## config.mk

```make
export PLATFORM = asap7
export DESIGN_NAME = mem_domain_seq
export DESIGN_NICKNAME = d
export VERILOG_FILES = /design/src/rtl/mem_domain_seq.sv
export SDC_FILE = /design/constraint.sdc
export NUM_CORES = 1
export LEC_CHECK = 0
export ABC_AREA = 1
export BUFFER_PORTS_ARGS = -buffer_cell BUFx2_ASAP7_75t_R
export CORE_MARGIN = 2.5
export CORE_UTILIZATION = 54
export CORNER = TC
export DETAILED_ROUTE_END_ITERATION = 8
export PLACE_DENSITY = 0.88
export SLEW_MARGIN = 30
export SYNTH_ARGS = -nofsm -noshare
export SYNTH_HDL_FRONTEND = slang
export SYNTH_SLANG_ARGS = --single-unit
```

## constraint.sdc

```tcl
# times in ps, capacitances in fF
create_clock -name clk_i -period 249 [get_ports clk_i]
set_input_delay 24.9 -clock clk_i [delete_from_list [all_inputs] [get_ports clk_i]]
set_output_delay 24.9 -clock clk_i [all_outputs]
set_load 0.5 [all_outputs]
```

## src/rtl/mem_domain_seq.sv

```systemverilog
// Per-domain bring-up sequencer: staggered channel reset release, calibration supervision,
// NoC gating and stability-filtered chip-ID sync. Define MEM_DOMAIN_SEQ_RETRY_EN to enable calibration retries.
module mem_domain_seq #(
    parameter int unsigned NUM_CH      = 2,
    parameter int unsigned CHIPID_W    = 8,
    parameter int unsigned SYNC_STAGES = 2,
    parameter int unsigned RST_HOLD    = 16,
    parameter int unsigned STAGGER     = 8,
    parameter int unsigned CAL_TIMEOUT = 1024,
    parameter int unsigned MAX_RETRY   = 2
) (
    input  logic                  clk_i,
    input  logic                  sys_rst,
    input  logic [CHIPID_W-1:0]   home_chipid_i,
    input  logic [NUM_CH-1:0]     calib_done_i,
    input  logic [NUM_CH-1:0]     restart_i,
    output logic [CHIPID_W-1:0]   home_chipid_o,
    output logic [NUM_CH-1:0]     ch_rst_n_o,
    output logic [NUM_CH-1:0]     noc_en_o,
    output logic                  all_ready_o,
    output logic                  err_o,
    output logic [4*NUM_CH-1:0]   status_o
);
    typedef enum logic [1:0] {
        HOLD     = 2'd0,
        CAL_WAIT = 2'd1,
        READY    = 2'd2,
        ERROR    = 2'd3
    } state_t;

`ifdef MEM_DOMAIN_SEQ_RETRY_EN
    localparam bit RETRY_EN = 1'b1;
`else
    localparam bit RETRY_EN = 1'b0;
`endif

    localparam int unsigned HOLD_MAX = RST_HOLD + (NUM_CH - 1) * STAGGER;
    localparam int unsigned CNT_MAX  = (HOLD_MAX > CAL_TIMEOUT - 1) ? HOLD_MAX : CAL_TIMEOUT - 1;
    localparam int unsigned CNT_W    = $clog2(CNT_MAX + 1);

    logic [SYNC_STAGES-1:0][NUM_CH-1:0]   cal_ff;
    logic [SYNC_STAGES-1:0][CHIPID_W-1:0] id_ff;
    logic [NUM_CH-1:0]                    cal_sync;
    logic [NUM_CH-1:0]                    ready_v;
    logic [NUM_CH-1:0]                    err_v;

    assign cal_sync = cal_ff[SYNC_STAGES-1];

    // Chip ID is taken only when the last two synchroniser stages agree, so a moving bus never leaks through.
    always_ff @(posedge clk_i or posedge sys_rst) begin
        if (sys_rst) begin
            cal_ff        <= '0;
            id_ff         <= '0;
            home_chipid_o <= '0;
        end else begin
            cal_ff <= {cal_ff[SYNC_STAGES-2:0], calib_done_i};
            id_ff  <= {id_ff[SYNC_STAGES-2:0], home_chipid_i};
            if (id_ff[SYNC_STAGES-1] == id_ff[SYNC_STAGES-2])
                home_chipid_o <= id_ff[SYNC_STAGES-1];
        end
    end

    always_ff @(posedge clk_i or posedge sys_rst) begin
        if (sys_rst) begin
            all_ready_o <= 1'b0;
            err_o       <= 1'b0;
        end else begin
            all_ready_o <= &ready_v;
            err_o       <= |err_v;
        end
    end

    genvar i;
    generate
        for (i = 0; i < NUM_CH; i++) begin : g_ch
            localparam int unsigned FIRST_HOLD = RST_HOLD + i * STAGGER;

            state_t           st;
            logic [CNT_W-1:0] cnt;
            logic [1:0]       retry;
            logic             first;
            logic             rst_n;
            logic             noc;
            logic             hold_done;
            logic             timeout;

            // The post-reset hold counts from the first edge after release, re-entries count from entry.
            assign hold_done = first ? (cnt == CNT_W'(FIRST_HOLD)) : (cnt == CNT_W'(RST_HOLD - 1));
            assign timeout   = (cnt == CNT_W'(CAL_TIMEOUT - 1));

            always_ff @(posedge clk_i or posedge sys_rst) begin
                if (sys_rst) begin
                    st    <= HOLD;
                    cnt   <= '0;
                    retry <= '0;
                    first <= 1'b1;
                    rst_n <= 1'b0;
                    noc   <= 1'b0;
                end else begin
                    case (st)
                        HOLD: begin
                            if (hold_done) begin
                                st    <= CAL_WAIT;
                                cnt   <= '0;
                                first <= 1'b0;
                                rst_n <= 1'b1;
                            end else begin
                                cnt <= cnt + CNT_W'(1);
                            end
                        end
                        CAL_WAIT: begin
                            if (cal_sync[i]) begin
                                st  <= READY;
                                cnt <= '0;
                                noc <= 1'b1;
                            end else if (timeout) begin
                                cnt <= '0;
                                if (RETRY_EN && (retry < 2'(MAX_RETRY))) begin
                                    st    <= HOLD;
                                    rst_n <= 1'b0;
                                    retry <= retry + 2'd1;
                                end else begin
                                    st <= ERROR;
                                end
                            end else begin
                                cnt <= cnt + CNT_W'(1);
                            end
                        end
                        READY: begin
                            if (!cal_sync[i]) begin
                                st  <= ERROR;
                                cnt <= '0;
                                noc <= 1'b0;
                            end
                        end
                        ERROR: begin
                            if (restart_i[i]) begin
                                st    <= HOLD;
                                cnt   <= '0;
                                retry <= '0;
                                rst_n <= 1'b0;
                            end
                        end
                    endcase
                end
            end

            assign ch_rst_n_o[i]      = rst_n;
            assign noc_en_o[i]        = noc;
            assign ready_v[i]         = (st == READY);
            assign err_v[i]           = (st == ERROR);
            assign status_o[4*i +: 4] = {retry, st};
        end
    endgenerate
endmodule

```

## asap7_excerpts/config.mk

```make
# From asap7/config.mk (excerpt)
# The design's config.mk overrides what is set with ?=.
export DONT_USE_CELLS          = *x1p*_ASAP7* *xp*_ASAP7*
export DONT_USE_CELLS          += SDF* ICG*
export IO_PLACER_H             ?= M4
export IO_PLACER_V             ?= M5
export PLACE_DENSITY ?= 0.60
export MIN_ROUTING_LAYER       ?= M2
export MIN_CLK_ROUTING_LAYER   ?= M4
export MAX_ROUTING_LAYER       ?= M7
```

## asap7_excerpts/tech.lef

```lef
# From asap7/lef/asap7_tech_1x_201209.lef (excerpt)
LAYER M1
  TYPE ROUTING ;
  DIRECTION VERTICAL ;
  PITCH 0.036 ;
  WIDTH 0.018 ;
END M1
LAYER M2
  TYPE ROUTING ;
  DIRECTION HORIZONTAL ;
  WIDTH 0.018 ;
  PITCH 0.045 0.036 ;
END M2
LAYER M3
  TYPE ROUTING ;
  DIRECTION VERTICAL ;
  PITCH 0.036 ;
  WIDTH 0.018 ;
END M3
LAYER M4
  TYPE ROUTING ;
  DIRECTION HORIZONTAL ;
  PITCH 0.048 ;
  WIDTH 0.024 ;
END M4
LAYER M5
  TYPE ROUTING ;
  DIRECTION VERTICAL ;
  PITCH 0.048 ;
  WIDTH 0.024 ;
END M5
LAYER M6
  TYPE ROUTING ;
  DIRECTION HORIZONTAL ;
  PITCH 0.064 ;
  WIDTH 0.032 ;
END M6
LAYER M7
  TYPE ROUTING ;
  DIRECTION VERTICAL ;
  PITCH 0.064 ;
  WIDTH 0.032 ;
  TYPE ROUTING ;
  DIRECTION VERTICAL ;
END M7
# From asap7/lef/asap7sc7p5t_28_R_1x_220121a.lef (excerpt)
SITE asap7sc7p5t
  CLASS CORE ;
  SIZE 0.054 BY 0.270 ;
END asap7sc7p5t
```

## asap7_excerpts/setRC.tcl

```tcl
# From asap7/setRC.tcl (excerpt)
# Resistance in kohm and capacitance in fF, per um of wire. Final timing uses extracted values instead.
set_layer_rc -layer M2 -resistance 4.62311E-02 -capacitance 1.84542E-01
set_layer_rc -layer M3 -resistance 3.63251E-02 -capacitance 1.53955E-01
set_layer_rc -layer M4 -resistance 2.03083E-02 -capacitance 1.89434E-01
set_layer_rc -layer M5 -resistance 1.93005E-02 -capacitance 1.71593E-01
set_layer_rc -layer M6 -resistance 1.18619E-02 -capacitance 1.76146E-01
set_layer_rc -layer M7 -resistance 1.25311E-02 -capacitance 1.47030E-01
set_wire_rc -signal -resistance 3.23151E-02 -capacitance 1.73323E-01
set_wire_rc -clock -resistance 5.13971E-02 -capacitance 1.44549E-01
```

## asap7_excerpts/cells.lib

```liberty
/* Excerpt of the cell library that the flow read, with its values unchanged. Cells: for some kinds
   of gate, the type with the most instances after synthesis of the first run. Some cells of the
   worst setup path after layout of the first run are included. Some of that path's arcs have their
   delay table, with only the index points near the path's slews and loads. Where several tables fit
   an arc's edges, the slowest sets its delay; tables that set no delay on this path are left out.
   All files have the units and conditions of the first. Everything else is left out. */
/* asap7/lib/NLDM/asap7sc7p5t_AO_RVT_TT_nldm_211120.lib.gz */
library (asap7sc7p5t_AO_RVT_TT_nldm_211120) {
  delay_model : table_lookup;
  capacitive_load_unit (1,ff);
  leakage_power_unit : "1pW";
  time_unit : "1ps";
  voltage_unit : "1V";
  nom_temperature : 25;
  nom_voltage : 0.7;
  operating_conditions (PVT_0P7V_25C) {
    process : 1;
    temperature : 25;
    voltage : 0.7;
  }
  lu_table_template (delay_template_7x7_x1) {
    variable_1 : input_net_transition;
    variable_2 : total_output_net_capacitance;
  }
  cell (AOI21x1_ASAP7_75t_R) {
    area : 0.11664;
    pin (Y) {
      direction : output;
      function : "(!A1 * !B) + (!A2 * !B)";
      timing () {
        related_pin : "B";
        timing_sense : negative_unate;
        timing_type : combinational;
        when : "(A1 * !A2)";
        cell_rise (delay_template_7x7_x1) {
          index_1 ("10, 20, 40, 80");
          index_2 ("2.88, 5.76, 11.52");
          values ( \
            "20.4118, 31.6265, 53.9589", \
            "23.5692, 34.8207, 57.2122", \
            "30.0869, 41.5055, 63.7484", \
            "39.5375, 54.1464, 77.5279" \
          );
        }
      }
    }
    pin (A1) {
      direction : input;
      capacitance : 1.11252;
    }
    pin (A2) {
      direction : input;
      capacitance : 0.963289;
    }
    pin (B) {
      direction : input;
      capacitance : 1.13437;
    }
  }
}
/* asap7/lib/NLDM/asap7sc7p5t_INVBUF_RVT_TT_nldm_220122.lib.gz */
library (asap7sc7p5t_INVBUF_RVT_TT_nldm_211120) {
  lu_table_template (delay_template_7x7_x1) {
    variable_1 : input_net_transition;
    variable_2 : total_output_net_capacitance;
  }
  cell (INVx1_ASAP7_75t_R) {
    area : 0.04374;
    leakage_power () {
      value : 51.1588;
    }
    pin (Y) {
      direction : output;
      function : "!A";
    }
    pin (A) {
      direction : input;
      capacitance : 0.619928;
    }
  }
  cell (INVx2_ASAP7_75t_R) {
    area : 0.05832;
    pin (Y) {
      direction : output;
      function : "!A";
      timing () {
        related_pin : "A";
        timing_sense : negative_unate;
        timing_type : combinational;
        cell_fall (delay_template_7x7_x1) {
          index_1 ("10, 20, 40");
          index_2 ("1.44, 2.88, 5.76, 11.52");
          values ( \
            "7.30973, 9.83937, 14.5092, 23.8839", \
            "9.59509, 12.9774, 18.1067, 27.4291", \
            "12.5998, 17.2747, 24.2315, 34.7631" \
          );
        }
      }
    }
    pin (A) {
      direction : input;
      capacitance : 1.19281;
    }
  }
}
/* asap7/lib/NLDM/asap7sc7p5t_OA_RVT_TT_nldm_211120.lib.gz */
library (asap7sc7p5t_OA_RVT_TT_nldm_211120) {
  cell (OAI21x1_ASAP7_75t_R) {
    area : 0.11664;
    leakage_power () {
      value : 140.085;
    }
    pin (Y) {
      direction : output;
      function : "(!A1 * !A2) + (!B)";
    }
    pin (A1) {
      direction : input;
      capacitance : 1.1124;
    }
    pin (A2) {
      direction : input;
      capacitance : 0.952497;
    }
    pin (B) {
      direction : input;
      capacitance : 1.25069;
    }
  }
}
/* asap7/lib/NLDM/asap7sc7p5t_SEQ_RVT_TT_nldm_220123.lib */
library (asap7sc7p5t_SEQ_RVT_TT_nldm_220123) {
  lu_table_template (delay_template_7x7) {
    variable_1 : input_net_transition;
    variable_2 : total_output_net_capacitance;
  }
  cell (DFFASRHQNx1_ASAP7_75t_R) {
    area : 0.37908;
    leakage_power () {
      value : 288.555;
    }
    pin (QN) {
      direction : output;
      function : "IQN";
      timing () {
        related_pin : "CLK";
        timing_sense : non_unate;
        timing_type : rising_edge;
        cell_rise (delay_template_7x7) {
          index_1 ("20, 40");
          index_2 ("1.44, 2.88, 5.76");
          values ( \
            "61.5683, 70.0939, 84.197", \
            "67.1315, 75.668, 89.7751" \
          );
        }
      }
    }
    pin (CLK) {
      direction : input;
      capacitance : 0.462899;
    }
    pin (D) {
      direction : input;
      capacitance : 0.561679;
    }
    pin (RESETN) {
      direction : input;
      capacitance : 0.73979;
    }
    pin (SETN) {
      direction : input;
      capacitance : 1.07945;
    }
    ff (IQN,IQNN) {
      clear : "!SETN";
      clocked_on : "CLK";
      next_state : "!D";
      preset : "!RESETN";
    }
  }
}
/* asap7/lib/NLDM/asap7sc7p5t_SIMPLE_RVT_TT_nldm_211120.lib.gz */
library (asap7sc7p5t_SIMPLE_RVT_TT_nldm_211120) {
  lu_table_template (delay_template_7x7_x1) {
    variable_1 : input_net_transition;
    variable_2 : total_output_net_capacitance;
  }
  cell (NAND2x1_ASAP7_75t_R) {
    area : 0.08748;
    leakage_power () {
      value : 91.2355;
    }
    pin (Y) {
      direction : output;
      function : "(!A) + (!B)";
    }
    pin (A) {
      direction : input;
      capacitance : 0.990183;
    }
    pin (B) {
      direction : input;
      capacitance : 0.990331;
    }
  }
  cell (NAND2x2_ASAP7_75t_R) {
    area : 0.1458;
    pin (Y) {
      direction : output;
      function : "(!A) + (!B)";
      timing () {
        related_pin : "A";
        timing_sense : negative_unate;
        timing_type : combinational;
        cell_rise (delay_template_7x7_x1) {
          index_1 ("10, 20");
          index_2 ("1.44, 2.88, 5.76");
          values ( \
            "12.0015, 14.9962, 20.89", \
            "15.6461, 18.69, 24.5359" \
          );
        }
      }
    }
    pin (A) {
      direction : input;
      capacitance : 1.92205;
    }
    pin (B) {
      direction : input;
      capacitance : 2.03952;
    }
  }
  cell (NOR2x1_ASAP7_75t_R) {
    area : 0.08748;
    leakage_power () {
      value : 82.0628;
    }
    pin (Y) {
      direction : output;
      function : "(!A * !B)";
    }
    pin (A) {
      direction : input;
      capacitance : 1.00136;
    }
    pin (B) {
      direction : input;
      capacitance : 1.01718;
    }
  }
  cell (NOR2x2_ASAP7_75t_R) {
    area : 0.1458;
    pin (Y) {
      direction : output;
      function : "(!A * !B)";
      timing () {
        related_pin : "B";
        timing_sense : negative_unate;
        timing_type : combinational;
        cell_fall (delay_template_7x7_x1) {
          index_1 ("40, 80");
          index_2 ("1.44, 2.88, 5.76");
          values ( \
            "15.4181, 19.7415, 26.3428", \
            "20.3562, 26.1443, 35.2838" \
          );
        }
      }
    }
    pin (A) {
      direction : input;
      capacitance : 1.93079;
    }
    pin (B) {
      direction : input;
      capacitance : 2.05083;
    }
  }
  cell (OR3x1_ASAP7_75t_R) {
    area : 0.08748;
    pin (Y) {
      direction : output;
      function : "(A) + (B) + (C)";
      timing () {
        related_pin : "B";
        timing_sense : positive_unate;
        timing_type : combinational;
        cell_fall (delay_template_7x7_x1) {
          index_1 ("20, 40");
          index_2 ("2.88, 5.76");
          values ( \
            "40.4876, 50.7821", \
            "45.0603, 55.3883" \
          );
        }
      }
    }
    pin (A) {
      direction : input;
      capacitance : 0.591509;
    }
    pin (B) {
      direction : input;
      capacitance : 0.553062;
    }
    pin (C) {
      direction : input;
      capacitance : 0.553348;
    }
  }
}
```

=== After elaboration in Yosys (flattened, before gate mapping) ===
Index checks and enable logic that the tools add are counted.

* Register bits after elaboration: 60
* Logic and storage cells: 98

* Add/subtract/negate cells: 2
* Eq/ne operators: 23
* Muxes and demuxes: 38
* Reduce and logical (&&, ||, !) cells: 18

{| class="wikitable"
|+ Operators with widths
! kind !! count
|-
| $mux 10 || 10
|-
| $pmux 10 s4 || 2
|-
| $add 10x1->10 const B || 2
|-
| $eq 10x10->1 const B || 2
|-
| $eq 10x4->1 const B || 2
|-
| $eq 10x5->1 const B || 2
|-
| $mux 2 || 10
|-
| $ne 2x2->1 const B || 8
|-
| $pmux 2 s4 || 2
|-
| $reduce_and 3->1 || 4
|-
| $mux 1 || 10
|-
| $reduce_and 2->1 || 5
|-
| $eq 2x2->1 const B || 4
|-
| $eq 8x8->1 || 1
|-
| $pmux 1 s2 || 4
|-
| $reduce_and 4->1 || 2
|-
| $reduce_bool 2->1 || 4
|-
| $ne 3x3->1 const B || 2
|-
| $eq 2x1->1 const B || 2
|-
| $logic_not 2->1 || 2
|-
| $reduce_or 2->1 || 1
|}

=== Longest topological paths before layout ===
Gate-level depths: netlist of the first run.

* Depth after elaboration: 4
* Mapped depth: 10
* Gate-level depth less buffers: 9

=== Worst setup path before layout of the first run ===
No wires, ideal clock.

* Path kind: register to register
* Start: register g_ch[0].st[1]
* End: register g_ch[0].cnt[9]
* Library setup time: 21.8 ps
* Data arrival time: 247.1 ps
* Slack: -19.9 ps
* Cell stages (with the launch flop): 8
* Buffers on the path: 0
* Path through: DFFASRHQNx1 INVx4 NAND2x2 OAI21x1 INVx4 NAND3x1 XNOR2x2 NOR2x2

* Cells in the longest elaborated chain, start to end: 3

{| class="wikitable"
|+ Ends and longest elaborated chain
! item !! RTL line !! RTL
|-
| start, declared || 78 || <nowiki>state_t st;</nowiki>
|-
| start signal, assigned || 93 || <nowiki>st <= HOLD;</nowiki>
|-
| start signal, assigned || 103 || <nowiki>st <= CAL_WAIT;</nowiki>
|-
| start signal, assigned || 113 || <nowiki>st <= READY;</nowiki>
|-
| $eq 2x2->1 || 100 || <nowiki>case (st)</nowiki>
|-
| $ne 2x2->1 (no line) || - ||
|-
| $reduce_and 2->1 (no line) || - ||
|-
| end signal, assigned || 108 || <nowiki>cnt <= cnt + CNT_W'(1);</nowiki>
|-
| end signal, assigned || 126 || <nowiki>cnt <= cnt + CNT_W'(1);</nowiki>
|-
| end, declared || 79 || <nowiki>logic [CNT_W-1:0] cnt;</nowiki>
|}

Parallel ways exist; a longest one is shown, timed or not.
A chain may end at the register's enable or synchronous reset.

=== Final worst setup path of the first run ===
* Start: register cal_ff, in the netlist cal_sync[1]
* End: register g_ch[1].cnt[1]

* Cells in the longest elaborated chain, start to end: 2

{| class="wikitable"
|+ Ends and longest elaborated chain
! item !! RTL line !! RTL
|-
| start, declared || 41 || <nowiki>logic [SYNC_STAGES-1:0][NUM_CH-1:0] cal_ff;</nowiki>
|-
| start signal, assigned || 56 || <nowiki>cal_ff <= {cal_ff[SYNC_STAGES-2:0], calib_done_i};</nowiki>
|-
| $mux 10 or $ne 2x2->1 (tied branches) || - ||
|-
| $pmux 10 s4 or $reduce_and 2->1 (tied branches) || - ||
|-
| end signal, assigned || 108 ||
|-
| end signal, assigned || 126 ||
|-
| end, declared || 79 ||
|}

Parallel ways exist; a longest one is shown, timed or not.

=== Cells and area after synthesis of the first run, for the excerpt's cell types ===
{| class="wikitable"
|+ Cells by type
! cell type !! count !! area (µm²)
|-
| DFFASRHQNx1 || 60 || 22.745
|-
| INVx1 || 54 || 2.362
|-
| NOR2x1 || 38 || 3.324
|-
| NAND2x1 || 36 || 3.149
|-
| OAI21x1 || 25 || 2.916
|-
| NOR2x2 || 9 || 1.312
|-
| AOI21x1 || 8 || 0.933
|-
| OR3x1 || 4 || 0.350
|-
| INVx2 || 4 || 0.233
|-
| NAND2x2 || 3 || 0.437
|-
| other types (19) || 88 || 10.148
|-
| total || 329 || 47.910
|}

=== Worst setup path after layout of the first run, arc by arc ===
With extracted wires. A load is pins plus wire; the timer also models wire resistance, so a delay can differ from the table's value at that load.

* Path kind: register to register
* Clock arrival at the launching flip-flop: 61.0 ps

{| class="wikitable"
|+ Arc by arc
! cell type !! pins !! transitions !! wire delay to the input (ps) !! input transition (ps) !! fanout !! output load (fF) !! arc delay (ps) !! output arrival (ps)
|-
| DFFASRHQNx1 || CLK -> QN || rise -> rise || 0.0 || 30.1 || 2 || 2.26 || 69.1 || 130.1
|-
| INVx1 || A -> Y || rise -> fall || 0.2 || 34.2 || 2 || 3.15 || 23.5 || 153.8
|-
| OR3x1 || B -> Y || fall -> fall || 0.3 || 29.1 || 3 || 2.94 || 42.6 || 196.7
|-
| AOI21x1 || B -> Y || fall -> rise || 0.3 || 27.6 || 3 || 4.14 || 30.8 || 227.9
|-
| NOR2x2 || B -> Y || rise -> fall || 0.3 || 45.1 || 1 || 2.07 || 17.9 || 246.2
|-
| NAND2x2 || A -> Y || fall -> rise || 0.2 || 18.5 || 4 || 4.40 || 21.1 || 267.5
|-
| INVx2 || A -> Y || rise -> fall || 0.4 || 27.4 || 3 || 3.49 || 15.6 || 283.5
|-
| NOR2x1 || A -> Y || fall -> rise || 0.5 || 18.6 || 1 || 0.77 || 13.3 || 297.3
|}

* Data arrival time: 297.4 ps
* Required time: 292.2 ps
* Slack: -5.2 ps

==> results of run 1 <==
[timing repair]
action	4_1_cts	5_1_grt
hold buffers	33	0
endpoints found under the hold margin	31	0
setup buffers	10	14
endpoints found under the setup margin	15	17
gates resized for setup	1	8
pin swaps	8	22
[layer usage]
layer	GRT usage (%)	vias to the layer above	part of all wire, %
M6	0	0	0
M2	10.7	1773	34
M3	10.8	164	54
M1	-	1305	-
M4	1.63	28	8.7
M5	1.95	0	3.0
M7	0	-	0
[final cells by class]
type / count / area (sq um)
Clock buffer: 14 / 1.49
Clock inverter: 2 / 0.160
Fill cell: 355 / 21.4
Inverter: 61 / 2.95
Multi-Input combinational cell: 193 / 21.4
Sequential cell: 60 / 22.7
Tap cell: 68 / 1.98
Tie cell: 64 / 2.80
Timing Repair Buffer: 130 / 10.8
[where the power goes]
| group | internal (W) | switching (W) | total, W |
|---|---|---|---|
| combinational | 0.000255 | 0.000283 | 0.000538 |
| sequential | 0.000263 | 0.0000264 | 0.000289 |
| clock | 0.000103 | 0.000102 | 0.000206 |
[flip-flops by register name, indices dropped and copies added, names as in the netlist]
signal and flops:
g_ch.noc 2, err_o 1, g_ch.first 2, all_ready_o 1, id_ff 16, g_ch.st 4
g_ch.cnt 20, home_chipid_o 8, g_ch.rst_n 2, cal_sync 2, cal_ff 2
[metrics by stage]
step	cell area, sq um	setup TNS, ps
3_3_place_gp	57.7	-1.25
4_1_cts	62.8	0
5_1_grt	64.4	-129
2_1_floorplan	50.7	-94.0
6_report	64.4	-15.7
3_5_place_dp	57.7	-39.0
[cell families (layout without fill, tap and decap cells)]
logic type / Yosys count / after routing
AO/OA/AOI/OAI: 55 / 55
XOR/XNOR: 25 / 25
buffers and inverters: 74 / 207
flip-flops: 60 / 60
other: 2 / 64
AND/OR/NAND/NOR: 113 / 113
[final timing paths]
check / start / end / slack (ps) / cells after the start
max reg2reg: cal_sync[1]$_DFF_PP0_ / g_ch[1].cnt[1]$_DFFE_PP0P_ / -5 / 7
min: restart_i[0] / g_ch[0].rst_n$_DFFE_PP0P_ / 6 / 4
min reg2reg: cal_ff[1]$_DFF_PP0_ / cal_sync[1]$_DFF_PP0_ / 42 / 1
max in group asynchronous: sys_rst / cal_ff[1]$_DFF_PP0_ / 147 / 5
min in group asynchronous: sys_rst / g_ch[0].rst_n$_DFFE_PP0P_ / 13 / 4
max: cal_sync[1]$_DFF_PP0_ / g_ch[1].cnt[1]$_DFFE_PP0P_ / -5 / 7
[cells in the mapped netlist, types with 2 or more instances]
master,count
BUFx2,11
AOI21x1,8
AND3x1,5
AO21x1,17
INVx1,54
NAND2x1,36
INVx2,4
AND2x2,9
OA21x2,2
AND4x1,2
XOR2x2,14
DFFASRHQNx1,60
NOR2x2,9
INVx4,3
OAI21x1,25
XNOR2x2,10
NAND3x1,5
OR3x1,4
NAND2x2,3
BUFx6f,2
NOR2x1,38
[worst max-delay path: cells and delay by family, from the launching register on]
family                 cells  cell delay (ps)
AND/OR/NAND/NOR            4               95
buffers and inverters      2               39
flip-flops                 1               69
AO/OA/AOI/OAI              1               31
==> out/summary.md, run 1 <==
### STA
- worst rel slew slack: 68.0%
- Max Clock Freq: 3930 MHz
- total of endpoints with negative setup slack in the final report: 6
- Final Hold Violating Endpoints: 0
- final worst slack: -5.17 ps
- setup repair after global routing missed its margin: true
- final critical-path required period: 254 ps
- worst hold-check slack: 6.07 ps
- worst-case clock skew: 6.28 ps
- transition time at the pin with the least slew margin: 102 ps
- max-slew violation count: 0
- final clock period utilization by the worst path: 102%

### Logic synthesis
- register area share after synthesis: 47.5%
- post-synthesis share of cell area spent on full adders, half adders and majority gates: 0%
- count of warnings emitted by yosys: 1
- parity-gate share of the synthesized area counting xor and xnor cells: 8.40%
- synthesized instance count: 329
- top cells by area in the synthesized netlist: DFFASRHQNx1 (47%), NOR2x1 (6.9%), NAND2x1 (6.6%)
- largest family of logic cells by synthesized area: simple AND/OR/NAND/NOR gates
- Synth top area share: 47.5%
- post-synthesis async set-or-reset flop share: 100%
- Netlist Area Pre-Place: 47.9 sq um
- complex-gate fraction of the synthesized area: 12.5%
- flip-flop and latch count after synthesis: 60
- largest area contributor in the synthesized netlist: DFFASRHQNx1
- Netlist cell types: 29
- mean area per synthesized cell: 0.146 sq um
- primary flip-flop cell chosen by synthesis mapping: DFFASRHQNx1
- post-synthesis share of cell area spent on and, or, nand and nor gates: 23.2%

### Die
- die span in x: 14.4 um
- boundary pin count: 36
- core region area: 85.8 sq um
- starting utilization of the core area: 55.9%
- Die Area: 208 sq um
- vertical extent of the die: 14.4 um
- number of placement rows: 34

### Drt
- post-route DRC violation count: 0
- count of nets left with antenna violations after detail routing: 0
- overall via count from detail_route: 3270
- M4 wirelength from detailed routing: 78 um
- routed wire length on M3: 482 um
- mean routed wirelength per cell: 1.52 um
- DRC violation total after the first TritonRoute iteration: 54
- via count normalized by instance count: 5.52
- detailed-route wire length: 900 um
- post-route M2 wirelength: 310 um
- total iterations of the first detailed-routing run: 4

### Power and ir drop
- Peak VDD IR: 5.26 mV
- Pwr per Cell Area: 16000 mW/mm^2
- leak pwr: 51.1 nW
- Tot Pwr: 0.00103 W

### Status
- violated checks: setup timing
- run status: finished, violations left

### GRT
- aggregate global-route resource usage: 5.16%
- pin count of the biggest net entering global routing: 25
- vias in the first global route: 3058
- first-pass GRT wire length: 1.43 mm
- grt ovf: 0

### Place
- pre-CTS setup slack: -5.51 ps
- dpl hpwl: 675 um
- Placed Cells: 519
- PortBufs: 31
- GPL Wtd Cong: 0.546

### Clock tree
- clock root buffer master: BUFx2
- clock tree from TritonCTS: built
- Clock Latency Late Sink: 63 ps
- clock slew seen by the registers of the worst setup and hold paths: 30 ps
- number of sinks handled by clock tree synthesis: 60
- H-tree depth reported by CTS: 3
- number of buffers inserted during clock tree synthesis: 9
- maximum buffer depth of the clock tree: 2

### Cells and area
- total number of nets in the final design: 533
- top library cells by usage in the layout, fill and taps aside: BUFx2 (74), DFFASRHQNx1 (60), TIEHIx1 (60)
- fraction of layout cells with a size suffix above 1: 39.9%
- final core area utilization: 75.1%
- fin cells: 592
- Area growth syn-to-layout: 34.4%
- number of antenna cells inserted: 0
- leading cell type in the layout, fill and taps excluded: BUFx2

### Critical path
- Worst Setup Start Kind: flop
- slowest library cell on the worst path: DFFASRHQNx1
- maximum net fanout on the critical path: 4
- critical path cell sequence: INVx1 -> OR3x1 -> AOI21x1 -> NOR2x2 -> NAND2x2 -> INVx2 -> NOR2x1
- critical path endpoint category: flop
- signal arrival time at the worst endpoint: 297 ps
- kind of critical path: flop to flop
- required time of the worst setup path: 292 ps
- delay contributed by the slowest stage of the critical path: 69 ps

### Run
- Maximum Capacitance Violations: 0

### Min path
- hold crit path type: input pin to flop

(Power assumes the default switching activity.)
==> run 2: changes to the inputs <==
CORE_MARGIN = default   (was 2.5)
==> run 2 against run 1 <==
The run still ends with setup timing unresolved; sequential cell count is the same; final cell count fell by 1.7%; first-iteration DRC count down 50%; non-clock buffer count down 10; register-to-register slack gained 3 ps; combinational power down 3%; hold slack lost 0.49 ps.
==> out/summary.md, run 2 (same netlist as run 1, synthesis figures left out) <==
### Status
- run status: finished, violations left
- violated checks: setup timing

### GRT
- first-pass GRT wire length: 1.43 mm, +0.21%
- grt ovf: 0, unchanged
- vias in the first global route: 3160, +3.3%
- pin count of the biggest net entering global routing: 32, +28%
- aggregate global-route resource usage: 8.37%, +3.2 points

### Critical path
- signal arrival time at the worst endpoint: 295 ps, -2 ps
- critical path cell sequence: NOR2x1 -> AND2x2 -> NOR2x1 -> NOR2x1 -> AOI21x1 -> NOR2x2 -> NOR2x2
- FF-to-FF path depth: 7, unchanged
- maximum net fanout on the critical path: 5, +1
- critical path endpoint category: flop
- most frequent cell on the critical path: NOR2x1
- delay contributed by the slowest stage of the critical path: 70 ps, about the same
- kind of critical path: flop to flop
- Worst Setup Start Kind: flop
- required time of the worst setup path: 293 ps, about the same
- slowest library cell on the worst path: DFFASRHQNx1

### Clock tree
- clock tree from TritonCTS: built
- number of sinks handled by clock tree synthesis: 60, unchanged
- number of buffers inserted during clock tree synthesis: 9, unchanged
- clock root buffer master: BUFx2
- Clock Latency Late Sink: 62 ps, about the same
- clock slew seen by the registers of the worst setup and hold paths: 34 ps, +4 ps
- maximum buffer depth of the clock tree: 2, unchanged
- H-tree depth reported by CTS: 3, unchanged

### STA
- max-slew violation count: 0, unchanged
- total of endpoints with negative setup slack in the final report: 5, -1
- worst rel slew slack: 52.3%, -16 points
- Max Clock Freq: 3980 MHz, +1.0%
- final critical-path required period: 252 ps, -2.61 ps
- final worst slack: -2.56 ps, +2.61 ps
- Final Hold Violating Endpoints: 0, unchanged
- transition time at the pin with the least slew margin: 153 ps, +50.3 ps
- setup repair after global routing missed its margin: true
- sum of negative setup slack: -6.70 ps, +9.03 ps
- final clock period utilization by the worst path: 101%, -1.0 points
- worst hold-check slack: 5.58 ps, -0.489 ps
- worst-case clock skew: 6.30 ps, +0.0208 ps

### Drt
- routed wire length on M3: 483 um, +0.21%
- post-route DRC violation count: 0, unchanged
- DRC violation total after the first TritonRoute iteration: 27, -50%
- post-route M2 wirelength: 300 um, -3.2%
- detailed-route wire length: 875 um, -2.8%
- overall via count from detail_route: 3258, -0.37%
- mean routed wirelength per cell: 1.50 um, -1.1%
- M4 wirelength from detailed routing: 69 um, -12%
- total iterations of the first detailed-routing run: 4, unchanged
- via count normalized by instance count: 5.60, +1.3%
- count of nets left with antenna violations after detail routing: 0, unchanged

### Place
- dpl hpwl: 644 um, -4.6%
- Placed Cells: 513, -1.2%
- GPL Wtd Cong: 0.557, +2.0%
- PortBufs: 31, unchanged

### Cells and area
- fin cells: 582, -1.7%
- top library cells by usage in the layout, fill and taps aside: BUFx2 (73), DFFASRHQNx1 (60), TIEHIx1 (60)
- leading registers by flop count: g_ch.cnt: 20 flops, id_ff: 16 flops, home_chipid_o: 8 flops
- number of flip-flops in the largest register: 20, unchanged
- largest register by flop count: g_ch.cnt
- total number of nets in the final design: 523, -1.9%
- fraction of layout cells with a size suffix above 1: 39.1%, -0.78 points
- Area growth syn-to-layout: 32.5%
- final core area utilization: 74.0%, -1.0 points
- leading cell type in the layout, fill and taps excluded: BUFx2
- fill cell count: 388, +9.3%
- number of antenna cells inserted: 0, unchanged

### Power and ir drop
- Peak VDD IR: 5.40 mV, +2.7%
- Pwr per Cell Area: 15700 mW/mm^2, -1.9%
- Tot Pwr: 0.000999 W, -3.3%
- leak pwr: 49.6 nW, -2.9%

### Die
- starting utilization of the core area: 55.9%, unchanged
- number of placement rows: 34, unchanged
- Die Area: 130 sq um, -37%
- core region area: 85.8 sq um, unchanged
- die span in x: 11.4 um, -21%
- vertical extent of the die: 11.4 um, -21%
- boundary pin count: 36, unchanged

### Run
- Maximum Capacitance Violations: 0, unchanged

### Min path
- hold crit path type: input pin to asynchronous set/reset pin

==> run 2: critical path, delay by kind of cell, from the launching register on <==
| family | cells | cell delay, ps |
|---|---|---|
| AND/OR/NAND/NOR | 6 | 132 |
| flip-flops | 1 | 70 |
| AO/OA/AOI/OAI | 1 | 30 |
==> run 2: layout make-up <==
type	count	area [sq um]	area share (%)
clock buffers	13	1.25	1.97
repair buffers	120	9.99	15.7
multi-input cells	193	21.5	33.9
inverters	61	2.95	4.64
flip-flops and latches	60	22.7	35.8
tie cells	64	2.80	4.41
well taps	68	1.98	3.12
clock inverters	3	0.233	0.367
==> run 2: report_power, final <==
group          internal, W  switching (W)
Sequential        0.000263      0.0000269
Combinational     0.000235       0.000285
Clock            0.0000850       0.000104
Total             0.000583       0.000416
==> run 2: path summary, 6_finish.rpt <==
path | endpoint | start | slack, ps
hold / removal | id_ff[5]$_DFF_PP0_ | sys_rst | 6
hold reg to reg | cal_sync[0]$_DFF_PP0_ | cal_ff[0]$_DFF_PP0_ | 43
max in group asynchronous | g_ch[1].cnt[0]$_DFFE_PP0P_ | sys_rst | 148
min in group clk_i | g_ch[0].rst_n$_DFFE_PP0P_ | restart_i[0] | 6
setup / recovery | g_ch[0].cnt[4]$_DFFE_PP0P_ | g_ch[0].cnt[2]$_DFFE_PP0P_ | -3
setup reg to reg | g_ch[0].cnt[4]$_DFFE_PP0P_ | g_ch[0].cnt[2]$_DFFE_PP0P_ | -3
==> run 2: per-stage QoR <==
step	instance area, sq um	setup WS, ps
3_3_place_gp	57.2	-4.92
3_5_place_dp	57.2	-11.9
6_report	63.5	-2.56
4_1_cts	62.2	-1.37
5_1_grt	63.5	-9.77
2_1_floorplan	50.7	-19.8
==> run 2: routing by layer <==
metal	share of wire, %	GRT usage, %	vias up
M1	-	-	1284
M2	34	17.2	1782
M3	55	18.7	159
M4	7.9	2.55	33
M5	2.4	2.05	0
M6	0	0	0
M7	0	0	-
==> run 2: what timing repair did <==
action                                  in CTS  in global routing
endpoints found under the setup margin      16                 18
resized for setup                            0                  9
hold endpoints to repair                    38                  0
hold buffers                                32                  0
setup buffers                               11                 10
pin swaps                                    9                 15
==> run 3: changes to the inputs <==
CORE_ASPECT_RATIO = 1.25   (was default)
==> run 3 against run 2 <==
The flow still finishes with violations (setup timing); combinational power rose by 3%; non-clock buffer count grew 15; critical path depth up 1; clock skew down 1.1 ps; via count is 1.8% higher; sequential share of layout area fell by 0.73 points; first-iteration DRC count rose by 120%; die area rose by 0.17%; register-to-register slack got worse by 3 ps; hold slack improved by 1.1 ps; critical path type unchanged; critical endpoint is now g_ch[1].cnt[5]$_DFFE_PP0P_.
==> out/summary.md, run 3 (same netlist as run 1, synthesis figures left out) <==
### STA
- transition time at the pin with the least slew margin: 84.4 ps, -68.2 ps
- Max Clock Freq: 3920 MHz, -1.3%
- worst-case clock skew: 5.22 ps, -1.08 ps
- final clock period utilization by the worst path: 102%, +1.3 points
- Final Hold Violating Endpoints: 0, unchanged
- max-slew violation count: 0, unchanged
- final worst slack: -5.90 ps, -3.34 ps
- worst rel slew slack: 73.6%, +21 points
- final critical-path required period: 255 ps, +3.34 ps
- sum of negative setup slack: -31.4 ps, -24.7 ps
- total of endpoints with negative setup slack in the final report: 13, +8
- setup repair after global routing missed its margin: true

### Cells and area
- leading registers by flop count: g_ch.cnt: 20 flops, id_ff: 16 flops, home_chipid_o: 8 flops
- largest register by flop count: g_ch.cnt
- total number of nets in the final design: 538, +2.9%
- fill cell count: 406, +4.6%
- fraction of layout cells with a size suffix above 1: 40.8%, +1.7 points
- leading cell type in the layout, fill and taps excluded: BUFx2
- top library cells by usage in the layout, fill and taps aside: BUFx2 (75), BUFx3 (65), DFFASRHQNx1 (60), TIEHIx1 (60), INVx1 (50)
- final design instance area without fill: 64.8 sq um, +2.1%
- Area growth syn-to-layout: 35.3%
- final core area utilization: 75.5%, +1.4 points
- number of flip-flops in the largest register: 20, unchanged
- number of antenna cells inserted: 0, unchanged

### Clock tree
- H-tree depth reported by CTS: 3, unchanged
- clock slew seen by the registers of the worst setup and hold paths: 31 ps, -3 ps
- maximum buffer depth of the clock tree: 2, unchanged
- clock tree from TritonCTS: built
- Clock Latency Late Sink: 64 ps, about the same
- number of sinks handled by clock tree synthesis: 60, unchanged
- clock root buffer master: BUFx2
- number of buffers inserted during clock tree synthesis: 9, unchanged

### Die
- core region area: 85.9 sq um, +0.14%
- vertical extent of the die: 12.5 um, +9.7%
- starting utilization of the core area: 55.8%, -0.075 points
- Die Area: 131 sq um, +0.17%
- boundary pin count: 36, unchanged
- die span in x: 10.4 um, -8.7%
- number of placement rows: 38, +12%

### Drt
- overall via count from detail_route: 3318, +1.8%
- routed wire length on M3: 503 um, +4.1%
- M4 wirelength from detailed routing: 70 um, +1.4%
- total iterations of the first detailed-routing run: 3, -1
- post-route DRC violation count: 0, unchanged
- post-route M2 wirelength: 278 um, -7.3%
- count of nets left with antenna violations after detail routing: 0, unchanged
- via count normalized by instance count: 5.48, -2.0%
- DRC violation total after the first TritonRoute iteration: 59, +120%
- mean routed wirelength per cell: 1.46 um, -2.7%
- detailed-route wire length: 885 um, +1.1%

### GRT
- vias in the first global route: 3277, +3.7%
- pin count of the biggest net entering global routing: 20, -38%
- aggregate global-route resource usage: 8.79%, +0.42 points
- first-pass GRT wire length: 1.44 mm, +0.98%
- grt ovf: 0, unchanged

### Critical path
- maximum net fanout on the critical path: 4, -1
- signal arrival time at the worst endpoint: 301 ps, +6 ps
- kind of critical path: flop to flop
- required time of the worst setup path: 295 ps, +2 ps
- Worst Setup Start Kind: flop
- critical path endpoint category: flop

### Power and ir drop
- Tot Pwr: 0.00102 W, +2.0%
- Pwr per Cell Area: 15700 mW/mm^2, about the same
- Peak VDD IR: 5.23 mV, -3.2%
- leak pwr: 51.5 nW, +3.8%

### Place
- GPL Wtd Cong: 0.538, -3.5%
- total cell area at the placement stage: 57.9 sq um, +1.2%
- dpl hpwl: 639 um, -0.81%
- PortBufs: 31, unchanged
- pre-CTS setup slack: -11.2 ps, +0.781 ps

### Status
- run status: finished, violations left
- violated checks: setup timing

### Min path
- hold crit path type: input pin to asynchronous set/reset pin

### Run
- Maximum Capacitance Violations: 0, unchanged

## run 3: layer usage
| metal | GRT usage [%] | share of wire, % |
|---|---|---|
| M2 | 15.8 | 31 |
| M3 | 20.6 | 57 |
| M4 | 2.92 | 7.9 |
| M5 | 3.41 | 3.7 |
| M6 | 0 | 0 |
| M7 | 0 | 0 |
## run 3: area by class of cell
cell class,count,area (sq um),area share [%]
tap,76,2.22,3.42
inverter,61,2.95,4.54
clock buffer,13,1.28,1.98
timing repair buffer,135,11.1,17.2
clock inverter,3,0.219,0.337
sequential,60,22.7,35.1
multi-input combinational,193,21.5,33.1
tie,64,2.80,4.32
## run 3: final timing paths
path,startpoint,end,slack (ps),cells past startpoint
setup / recovery,g_ch[1].cnt[1]$_DFFE_PP0P_,g_ch[1].cnt[5]$_DFFE_PP0P_,-6,8
hold / removal,sys_rst,id_ff[4]$_DFF_PP0_,7,4
setup reg to reg,g_ch[1].cnt[1]$_DFFE_PP0P_,g_ch[1].cnt[5]$_DFFE_PP0P_,-6,8
hold reg to reg,cal_ff[0]$_DFF_PP0_,cal_sync[0]$_DFF_PP0_,45,1
max in group asynchronous,sys_rst,g_ch[1].noc$_DFFE_PP0P_,160,5
min in group clk_i,calib_done_i[0],cal_ff[0]$_DFF_PP0_,7,4
## run 3: critical path: stages, from the launching register on
cell and delay, ps:
DFFASRHQNx1 73, NOR2x1 29, NAND2x2 28, OAI21x1 17
AOI21x1 29, INVx2 15, NAND2x2 17, INVx2 14
NOR2x1 13
## run 3: repair_timing
action                                  4_1_cts  5_1_grt
endpoints found under the setup margin       14       19
setup buffers                                16       13
hold buffers                                 33        1
pin swaps                                    10       21
hold endpoints to repair                     27        1
gates resized for setup                       4        5
## run 3: metrics by stage
step,std cells,hold WS (ps)
after global routing,605,1.83
final,605,6.73
after CTS,591,0.574
after floorplan,391,14.5
after global placement,526,30.3
after detailed placement,526,30.4
## run 3: power breakdown
group / total (W) / internal (W) / leakage, nW / switching [W]
sequential: 0.000291 / 0.000263 / 9.64 / 0.0000288
clock: 0.000193 / 0.0000881 / 1.70 / 0.000104
combinational: 0.000535 / 0.000251 / 40.2 / 0.000284
total: 0.00102 / 0.000602 / 51.5 / 0.000418
